**src/rtl/rx_frame_fifo_if.sv**
```systemverilog
// rtl/rx_frame_fifo_if.sv - receive-side frame buffer bus (writer/reader/status signals)
// Rx_GoodCnt/Rx_BadCnt exist only when RX_FRAME_FIFO_STATS_EN is defined.
interface rx_frame_fifo_if #(
    parameter int DATA_W = 8,
    parameter int DEPTH  = 128,
    parameter int SIZE_W = $clog2(DEPTH + 1)
);
    logic [DATA_W-1:0] Rx_Data;
    logic              Rx_WrBuff;
    logic              Rx_EoF;
    logic              Rx_AbortSignal;
    logic              Rx_FrameError;
    logic              Rx_FCSen;
    logic              Rx_RdBuff;
    logic              Rx_Drop;
    logic [DATA_W-1:0] Rx_DataBuffOut;
    logic              Rx_Ready;
    logic [SIZE_W-1:0] Rx_FrameSize;
    logic              Rx_Overflow;
`ifdef RX_FRAME_FIFO_STATS_EN
    logic [7:0]        Rx_GoodCnt;
    logic [7:0]        Rx_BadCnt;
`endif

    modport master (
        output Rx_Data, Rx_WrBuff, Rx_EoF, Rx_AbortSignal, Rx_FrameError,
        output Rx_FCSen, Rx_RdBuff, Rx_Drop,
`ifdef RX_FRAME_FIFO_STATS_EN
        input  Rx_GoodCnt, Rx_BadCnt,
`endif
        input  Rx_DataBuffOut, Rx_Ready, Rx_FrameSize, Rx_Overflow
    );

    modport slave (
        input  Rx_Data, Rx_WrBuff, Rx_EoF, Rx_AbortSignal, Rx_FrameError,
        input  Rx_FCSen, Rx_RdBuff, Rx_Drop,
`ifdef RX_FRAME_FIFO_STATS_EN
        output Rx_GoodCnt, Rx_BadCnt,
`endif
        output Rx_DataBuffOut, Rx_Ready, Rx_FrameSize, Rx_Overflow
    );
endinterface

```
**src/rtl/rx_frame_fifo.sv**
```systemverilog
// rtl/rx_frame_fifo.sv - single-frame receive buffer: collect, qualify at EoF, read out or drop
// Optional good/bad frame counters enabled by macro RX_FRAME_FIFO_STATS_EN.
module rx_frame_fifo #(
    parameter int DATA_W = 8,
    parameter int DEPTH  = 128,
    parameter int SIZE_W = $clog2(DEPTH + 1)
) (
    input logic           Clk,
    input logic           Rst,
    rx_frame_fifo_if.slave bus
);
    localparam int ADDR_W = (DEPTH > 1) ? $clog2(DEPTH) : 1;
    localparam logic [SIZE_W-1:0] DEPTH_S = SIZE_W'(DEPTH);
    localparam logic [SIZE_W-1:0] ONE     = SIZE_W'(1);
    localparam logic [SIZE_W-1:0] TWO     = SIZE_W'(2);

    typedef enum logic [1:0] {IDLE, RECV, READY} state_t;

    state_t state, state_next;

    logic [DATA_W-1:0] mem [DEPTH];
    logic [SIZE_W-1:0] count, count_upd, count_next;
    logic [SIZE_W-1:0] rdptr;
    logic [SIZE_W-1:0] frame_size, good_size;
    logic [DATA_W-1:0] dout;
    logic              overflow;

    logic              mem_we;
    logic [ADDR_W-1:0] mem_addr;
    logic              ovf_set, ovf_clr;
    logic              frame_good, frame_bad;
    logic              rd_fire, leave_ready;

    always_ff @(posedge Clk or negedge Rst) begin
        if (!Rst) begin
            state <= IDLE;
        end else begin
            state <= state_next;
        end
    end

    // The byte of a same-cycle write is counted before the EoF verdict is taken.
    always_comb begin
        state_next  = state;
        mem_we      = 1'b0;
        mem_addr    = '0;
        count_upd   = count;
        count_next  = count;
        ovf_set     = 1'b0;
        ovf_clr     = 1'b0;
        frame_good  = 1'b0;
        frame_bad   = 1'b0;
        rd_fire     = 1'b0;
        leave_ready = 1'b0;
        case (state)
            IDLE: begin
                if (bus.Rx_WrBuff) begin
                    mem_we     = 1'b1;
                    count_next = ONE;
                    ovf_clr    = 1'b1;
                    state_next = RECV;
                end
            end
            RECV: begin
                if (bus.Rx_WrBuff) begin
                    if (count < DEPTH_S) begin
                        mem_we    = 1'b1;
                        mem_addr  = count[ADDR_W-1:0];
                        count_upd = count + ONE;
                    end else begin
                        ovf_set = 1'b1;
                    end
                end
                count_next = count_upd;
                if (bus.Rx_EoF) begin
                    if (bus.Rx_AbortSignal || bus.Rx_FrameError ||
                        (bus.Rx_FCSen && (count_upd <= TWO))) begin
                        frame_bad  = 1'b1;
                        state_next = IDLE;
                    end else begin
                        frame_good = 1'b1;
                        state_next = READY;
                    end
                end
            end
            READY: begin
                ovf_set = bus.Rx_WrBuff;
                if (bus.Rx_Drop) begin
                    leave_ready = 1'b1;
                    state_next  = IDLE;
                end else if (bus.Rx_RdBuff) begin
                    rd_fire = 1'b1;
                    if ((rdptr + ONE) == frame_size) begin
                        leave_ready = 1'b1;
                        state_next  = IDLE;
                    end
                end
            end
            default: state_next = IDLE;
        endcase
    end

    always_comb begin
        bus.Rx_Ready = (state == READY);
    end

    assign good_size = bus.Rx_FCSen ? (count_upd - TWO) : count_upd;

    always_ff @(posedge Clk) begin
        if (mem_we) begin
            mem[mem_addr] <= bus.Rx_Data;
        end
    end

    // frame_size is forced to zero outside READY so the output needs no gating.
    always_ff @(posedge Clk or negedge Rst) begin
        if (!Rst) begin
            count      <= '0;
            rdptr      <= '0;
            frame_size <= '0;
            dout       <= '0;
            overflow   <= 1'b0;
        end else begin
            count <= count_next;
            if (frame_good) begin
                rdptr      <= '0;
                frame_size <= good_size;
            end else if (rd_fire) begin
                rdptr <= rdptr + ONE;
            end
            if (leave_ready) begin
                frame_size <= '0;
            end
            if (rd_fire) begin
                dout <= mem[rdptr[ADDR_W-1:0]];
            end
            if (ovf_clr) begin
                overflow <= 1'b0;
            end else if (ovf_set) begin
                overflow <= 1'b1;
            end
        end
    end

    assign bus.Rx_DataBuffOut = dout;
    assign bus.Rx_FrameSize   = frame_size;
    assign bus.Rx_Overflow    = overflow;

`ifdef RX_FRAME_FIFO_STATS_EN
    logic [7:0] good_cnt, bad_cnt;

    always_ff @(posedge Clk or negedge Rst) begin
        if (!Rst) begin
            good_cnt <= '0;
            bad_cnt  <= '0;
        end else begin
            if (frame_good && (good_cnt != 8'hFF)) begin
                good_cnt <= good_cnt + 8'd1;
            end
            if (frame_bad && (bad_cnt != 8'hFF)) begin
                bad_cnt <= bad_cnt + 8'd1;
            end
        end
    end

    assign bus.Rx_GoodCnt = good_cnt;
    assign bus.Rx_BadCnt  = bad_cnt;
`endif
endmodule

```
**src/flat_wrapper.sv**
```systemverilog
// flat-port wrapper written by rule: the top's interface ports become plain ports
module rx_frame_fifo_flat 
#(
    parameter int DATA_W = 8,
    parameter int DEPTH  = 128,
    parameter int SIZE_W = $clog2(DEPTH + 1)
)
  (Clk, Rst, bus_Rx_Data, bus_Rx_WrBuff, bus_Rx_EoF, bus_Rx_AbortSignal, bus_Rx_FrameError, bus_Rx_FCSen, bus_Rx_RdBuff, bus_Rx_Drop, bus_Rx_DataBuffOut, bus_Rx_Ready, bus_Rx_FrameSize, bus_Rx_Overflow);
  rx_frame_fifo_if #(.DATA_W(DATA_W), .DEPTH(DEPTH), .SIZE_W(SIZE_W)) bus_i ();
  input logic Clk;
  input logic Rst;
  input wire logic [$bits(bus_i.Rx_Data)-1:0] bus_Rx_Data;
  input wire logic [$bits(bus_i.Rx_WrBuff)-1:0] bus_Rx_WrBuff;
  input wire logic [$bits(bus_i.Rx_EoF)-1:0] bus_Rx_EoF;
  input wire logic [$bits(bus_i.Rx_AbortSignal)-1:0] bus_Rx_AbortSignal;
  input wire logic [$bits(bus_i.Rx_FrameError)-1:0] bus_Rx_FrameError;
  input wire logic [$bits(bus_i.Rx_FCSen)-1:0] bus_Rx_FCSen;
  input wire logic [$bits(bus_i.Rx_RdBuff)-1:0] bus_Rx_RdBuff;
  input wire logic [$bits(bus_i.Rx_Drop)-1:0] bus_Rx_Drop;
  output wire logic [$bits(bus_i.Rx_DataBuffOut)-1:0] bus_Rx_DataBuffOut;
  output wire logic [$bits(bus_i.Rx_Ready)-1:0] bus_Rx_Ready;
  output wire logic [$bits(bus_i.Rx_FrameSize)-1:0] bus_Rx_FrameSize;
  output wire logic [$bits(bus_i.Rx_Overflow)-1:0] bus_Rx_Overflow;
  assign bus_i.Rx_Data = bus_Rx_Data;
  assign bus_i.Rx_WrBuff = bus_Rx_WrBuff;
  assign bus_i.Rx_EoF = bus_Rx_EoF;
  assign bus_i.Rx_AbortSignal = bus_Rx_AbortSignal;
  assign bus_i.Rx_FrameError = bus_Rx_FrameError;
  assign bus_i.Rx_FCSen = bus_Rx_FCSen;
  assign bus_i.Rx_RdBuff = bus_Rx_RdBuff;
  assign bus_i.Rx_Drop = bus_Rx_Drop;
  assign bus_Rx_DataBuffOut = bus_i.Rx_DataBuffOut;
  assign bus_Rx_Ready = bus_i.Rx_Ready;
  assign bus_Rx_FrameSize = bus_i.Rx_FrameSize;
  assign bus_Rx_Overflow = bus_i.Rx_Overflow;
  rx_frame_fifo #(.DATA_W(DATA_W), .DEPTH(DEPTH), .SIZE_W(SIZE_W)) u_core (.Clk(Clk), .Rst(Rst), .bus(bus_i));
endmodule
```
**config.mk**
```make
export PLATFORM = ihp-sg13g2
export DESIGN_NAME = rx_frame_fifo_flat
export DESIGN_NICKNAME = d
export VERILOG_FILES = /design/src/rtl/rx_frame_fifo_if.sv /design/src/rtl/rx_frame_fifo.sv /design/src/flat_wrapper.sv
export SDC_FILE = /design/constraint.sdc
export NUM_CORES = 1
export LEC_CHECK = 0
export BUFFER_PORTS_ARGS = -buffer_cell sg13g2_buf_4
export CAP_MARGIN = 20
export CELL_PAD_IN_SITES_DETAIL_PLACEMENT = 0
export CELL_PAD_IN_SITES_GLOBAL_PLACEMENT = 1
export CORE_MARGIN = 24
export CORE_UTILIZATION = 43
export DETAILED_ROUTE_END_ITERATION = 7
export HOLD_SLACK_MARGIN = 0.1
export PLACE_DENSITY = 0.7
export SETUP_SLACK_MARGIN = 0.2
export SYNTH_ARGS = -nofsm -noshare
export SYNTH_HDL_FRONTEND = slang
export SYNTH_SLANG_ARGS = --single-unit
```
**constraint.sdc**
```tcl
create_clock -name Clk -period 2.2 [get_ports Clk]
set_clock_uncertainty 0.1 [all_clocks]
set_input_delay 0.22 -clock Clk [delete_from_list [all_inputs] [get_ports Clk]]
set_output_delay 0.22 -clock Clk [all_outputs]
set_load 0.02 [all_outputs]
```
==> out/results.txt, run 1 <==
Area leader, netlist: dfrbpq_1
Leak: 7260 nW
Final setup viols: 0
Die area: 265000 um^2
Core Region: 215000 um^2
Nets: 5160
Critical path required time: 2400 ps
Detailed Place HPWL: 154 mm
Initial antenna violation count: 0
Via count: 32100
Count leader, synth: mux2_1
Final Max Slew Viols: 0
Top cells by area, synth: dfrbpq_1, mux2_1, mux4_1
Critical Setup Path Class: flip-flop to flip-flop
Distinct cells, synth: 38
CTS tree: built
Crit path DAT: 2160 ps
Placer Congestion: 0.477
Vias/cell: 6.23
Max-fanout violation count: 1
Sink count of the clock tree: 1059
Power per cell area: 495 nW/um^2
Post-route DRC violation count: 0
Status: finished, violations left
Antenna diode count: 0
Synth Register Bits: 1059
Inserted Clock Buffers: 182
Sequential cell area: 51900 um^2
Share of cells above drive strength 1: 0.117
Placed Area: 101000 um^2
Num rows: 122
Worst VDD drop: 10000 uV
Fin crit share: 0.892
Hold crit path type: flip-flop to flip-flop
Remaining antenna violation count: 0
Initial DRC Count: 1591
Slew headroom: 0.679
DR pass1 iterations: 4
CP Launch Type: flip-flop
Gr ovfl total: 0
Post-Syn Area: 93500 um^2
Failing checks: fanout limit
Total Negative Setup Slacks: 0 ps
Number of global-route vias before repair: 34100
First-pass GRT wire length: 291 mm
Initial Utilization: 0.435
Fin crit period: 1960 ps
Max-cap violation count: 0
Most common library cells after synthesis: mux2_1, dfrbpq_1, mux4_1, buf_1, o21ai_1
Final core utilization: 0.516
Hold Fails Final Rpt: 0
Chip Height: 514 um
All-Layer GR Usage: 0.0985
Port bufs: 34
Worst Tran Pin Value: 805 ps
Clock Pin Slew Worst Setup and Hold Paths: 30 ps
Tap cells: 0
Clock Path Buffers: 4
Design area: 111000 um^2
Tot Pwr: 55.0 mW
Final wirelength: 206 mm
Ys Warns: 1
Synth Area per Inst: 25.3 um^2
Number of H-tree levels: 5
Mapped Cells: 3690
Fillers: 11200
Worst-skew pair later-pin latency: 430 ps
WL/cell: 40.0 um
Ys flop type: dfrbpq_1
Sequential area share after synthesis: 0.555
Reg2Reg Setup Slack: 240 ps
Root Driver: buf_16
RSZ-0062 raised after global routing: yes
Critical Path End Type: flip-flop
Multi-input gate area: 36000 um^2
Fin Hold WS: 204 ps
FMAX: 0.509 GHz
Top-area cell type share of the netlist area: 0.555
I/O pin count: 35
Crit path max fanout: 8
Die width: 514 um
Synthesis-to-layout area growth: 18.7%
Pin count of the biggest net entering global routing: 17
==> critical path, stage by stage, from the launching register on <==
cell and delay (ps):
dfrbpq_1 200, nand2b_2 130, nor3_2 150, buf_2 140, nand2_1 60, buf_1 120, nor3_1 640, mux2_1 290
==> final timing paths <==
kind	startpoint	to	depth (start not counted)
worst min register to register	u_core.bus.Rx_Overflow$_DFFE_PN0P_	u_core.bus.Rx_Overflow$_DFFE_PN0P_	2
worst min-delay path	u_core.bus.Rx_Overflow$_DFFE_PN0P_	u_core.bus.Rx_Overflow$_DFFE_PN0P_	2
worst max register to register	u_core.state[1]$_DFFE_PN0P_	u_core.mem[104][7]$_DFFE_PP_	7
worst max-delay path	u_core.state[1]$_DFFE_PN0P_	u_core.mem[104][7]$_DFFE_PP_	7
min in group asynchronous	Rst	u_core.count[7]$_DFFE_PN0P_	2
max in group asynchronous	Rst	u_core.bus.Rx_FrameSize[0]$_DFFE_PN0P_	4
==> flip-flops by register name, summed over array words and instances (netlist names) <==
name / flops
u_core.rdptr: 8
u_core.bus.Rx_DataBuffOut: 8
u_core.state: 2
u_core.bus.Rx_FrameSize: 8
u_core.bus.Rx_Overflow: 1
u_core.count: 8
u_core.mem: 1024
==> logic make-up (layout without fill, tap and decap cells) <==
group	after synthesis	count (layout)	share of synthesized area
compound gates	304	304	0.0331
xor+xnor	26	26	0.00404
buf+inv	465	899	0.0619
flops	1059	1059	0.555
mux	1276	1276	0.292
other cells	1	1024	0.0000776
simple gates	559	559	0.0540
==> cell type report <==
cell class,count,area share
Timing Repair Buffer,686,0.0631
Clock buffer,188,0.0768
Multi-Input combinational cell,2165,0.324
Tie cell,1024,0.0670
Inverter,25,0.00128
Sequential cell,1059,0.467
==> per-stage QoR <==
| stage | setup WS, ps | std cells |
|---|---|---|
| final | 237 | 5147 |
| after global routing | 171 | 5147 |
| after CTS | 201 | 5130 |
| after detailed placement | -210 | 4925 |
| after global placement | -176 | 4925 |
| after floorplan | 618 | 4713 |
==> cells in the final DEF, fill, tap and decap left out, types with 49 or more instances in the layout <==
master / Yosys / routed
tiehi: 1 / 1024
mux2_1: 1067 / 1067
dfrbpq_1: 1059 / 1059
nand2b_1: 115 / 115
a22oi_1: 69 / 69
buf_2: 85 / 176
nand2_1: 119 / 115
mux4_1: 209 / 209
buf_16: 3 / 189
nor2_1: 52 / 49
buf_8: 77 / 50
o21ai_1: 143 / 143
buf_4: 129 / 96
buf_1: 146 / 346
==> repair_timing <==
item	in CTS	in global routing
pin swaps	4	29
setup buffers	0	17
hold endpoints to repair	192	0
endpoints found under the setup margin	61	342
gates resized for setup	20	87
hold buffers	17	0
==> power breakdown <==
part,internal [mW],switching (mW)
sequential,27.2,0.408
combinational,4.85,3.87
clock,12.4,6.18
==> metal layers <==
layer,routed length (um),share of wire,track usage,vias to the layer above
Metal1,-,-,-,16200
Metal2,103000,0.50,0.227,15200
Metal3,97500,0.47,0.171,608
Metal4,4880,0.024,0.000825,26
Metal5,251,0.0012,0,-
(Power assumes the default switching activity.)
==> run 2, diff against run 1 <==
Settings changed: ABC_AREA from default to 1, PLACE_DENSITY 0.7 to 0.74.
==> run 2 against run 1 <==
The flow still finishes with violations (fanout limit); area after synthesis is 3.3% higher; combinational power grew 58%; power rose by 9.2%; via count up 38%; first-iteration DRC count grew 51%; count of clock-buffer cells in the layout did not move; setup slack gained 8.5 ps; hold slack got worse by 20 ps; global-route usage grew 0.65 points; clock power hardly changed; largest power group unchanged.
==> out/results.txt, run 2 <==
Placed Cells: 7501
Share of cells above drive strength 1: 0.0934
Mapped Cells: 6097
Top-area cell type share of the netlist area: 0.537
Sequential area share after synthesis: 0.537
Hold path cells: 2
Synth Area per Inst: 15.9 um^2
Final Max Slew Viols: 0
Critical path required time: 2390 ps
Number of global-route vias before repair: 44700
Design area: 115000 um^2
Via count: 44400
Remaining antenna violation count: 0
Top cells by area, synth: dfrbpq_1, nand2_1, o21ai_1
Port bufs: 34
Failing checks: fanout limit
Worst VDD drop: 32000 uV
Crit path DAT: 2150 ps
Vias/cell: 5.75
Switching Power: 15.3 mW
Root Driver: buf_16
Worst Tran Pin Value: 641 ps
Hold Fails Final Rpt: 0
Most common cell after layout, fill and taps aside: nand2_1
Initial Utilization: 0.435
Max-fanout violation count: 1
Internal cell power: 44.8 mW
Hold crit path type: flip-flop to flip-flop
Count leader, synth: nand2_1
Tap cells: 0
Top reg by flops: u_core.mem
Ys flop type: dfrbpq_1
Status: finished, violations left
CP Launch Type: flip-flop
Num rows: 124
All-Layer GR Usage: 0.105
Tot Pwr: 60.0 mW
Synth Register Bits: 1059
Fin Hold WS: 184 ps
Most frequent cells in the layout: nand2_1, o21ai_1, dfrbpq_1
Sw frac: 0.254
Inserted Clock Buffers: 182
Gr ovfl total: 0
Antenna diode count: 0
Detailed Place HPWL: 174 mm
I/O pin count: 35
Ys Warns: 1
Critical Path End Type: flip-flop
Placed Area: 106000 um^2
Die width: 522 um
Sink count of the clock tree: 1059
Max-cap violation count: 0
Post-Syn Area: 96700 um^2
Initial DRC Count: 2406
Pin count of the biggest net entering global routing: 17
Slew headroom: 0.744
Max reg flops: 1024
Final setup viols: 0
Fin crit period: 1950 ps
Comb pwr share: 0.230
Power per cell area: 520 nW/um^2
Chip Height: 522 um
Clock power share: 0.311
Metal4 wire len: 7.20 mm
DR pass1 iterations: 5
Worst-skew pair later-pin latency: 420 ps
Placer Congestion: 0.493
R2R cell count: 15
WL Metal2: 113 mm
Post-route DRC violation count: 0
Clock Path Buffers: 4
Distinct cells, synth: 31
Critical Setup Path Class: flip-flop to flip-flop
Crit path max fanout: 8
Flop pwr share: 0.460
CTS tree: built
Core Region: 222000 um^2
Synthesis-to-layout area growth: 19.4%
Final wirelength: 227 mm
RSZ-0062 raised after global routing: yes
Fin cells: 7719
Number of H-tree levels: 5
Fin crit share: 0.889
FMAX: 0.512 GHz
Metal3 WL: 106 mm
Area leader, netlist: dfrbpq_1
Leak: 7290 nW
Nets: 7732
Most common library cells after synthesis: nand2_1, o21ai_1, dfrbpq_1, nand3_1, nand2b_1
First-pass GRT wire length: 331 mm
Die area: 273000 um^2
Initial antenna violation count: 1
WL/cell: 29.3 um
Clock Pin Slew Worst Setup and Hold Paths: 20 ps
## run 2: final timing paths
kind	from	endpoint	slack (ps)
max in group asynchronous	Rst	u_core.bus.Rx_DataBuffOut[1]$_DFFE_PN0P_	1100
max	u_core.rdptr[0]$_DFFE_PN0P_	u_core.bus.Rx_DataBuffOut[2]$_DFFE_PN0P_	250
min reg2reg	u_core.mem[44][3]$_DFFE_PP_	u_core.mem[44][3]$_DFFE_PP_	180
max reg2reg	u_core.rdptr[0]$_DFFE_PN0P_	u_core.bus.Rx_DataBuffOut[2]$_DFFE_PN0P_	250
min in group asynchronous	Rst	u_core.state[1]$_DFFE_PN0P_	280
min	u_core.mem[44][3]$_DFFE_PP_	u_core.mem[44][3]$_DFFE_PP_	180
## run 2: final cells by class
type	count	area (um^2)
Clock buffer	188	8530
Sequential cell	1059	51900
Timing Repair Buffer	1046	10900
Fill cell	12700	107000
Tie cell	1024	7430
Multi-Input combinational cell	4238	35700
Inverter	164	947
## run 2: worst max-delay path, cell delays in order (launching register included)
cell      delay (ps)
dfrbpq_2         270
nand2_2          100
inv_4             50
buf_16            80
buf_16            90
buf_8             90
buf_4            120
buf_2            150
a21oi_1           80
nand3_1           60
nand3_1          150
nand3_1           90
nand3_1          170
nand3_1          100
nand3_1           80
nand2_1           40
## run 2: metrics by stage
stage	TNS [ps]	setup WS (ps)	util
floorplan	0	699	-
CTS	0	174	0.516
global route	0	74.6	0.520
detailed placement	-3850	-385	0.476
finish	0	245	0.520
global placement	0	33.4	0.476
## run 2: repair_timing
action / 4_1_cts / 5_1_grt
setup buffers: 3 / 16
cloned: 0 / 0
endpoints found under the setup margin: 34 / 546
pin swaps: 15 / 43
hold buffers: 11 / 0
resized for setup: 44 / 118
hold endpoints to repair: 41 / 0
## run 2: power by group through the flow
stage	registers, mW	logic [mW]	clock network (mW)
after global placement	27.8	13.3	0
after CTS	27.6	13.5	18.7
after floorplan	27.6	7.61	0
after detailed placement	27.8	13.3	0
after global routing	27.6	15.2	19.5
final	27.6	13.8	18.7
## run 2: per-layer routing
layer / GRT usage / vias up / part of all wire
Metal1: - / 23100 / -
Metal2: 0.240 / 20500 / 0.50
Metal3: 0.182 / 833 / 0.47
Metal4: 0.00280 / 9 / 0.032
Metal5: 0 / - / 0.00022
## run 2: kinds of logic after synthesis
family / count (synthesis) / share of synthesized area
buffers and inverters: 799 / 0.0954
and+or+nand+nor: 2822 / 0.234
other: 1 / 0.0000751
xor gates and xnor gates: 10 / 0.00150
AOI/OAI and AO/OA: 1406 / 0.132
DFF: 1059 / 0.537
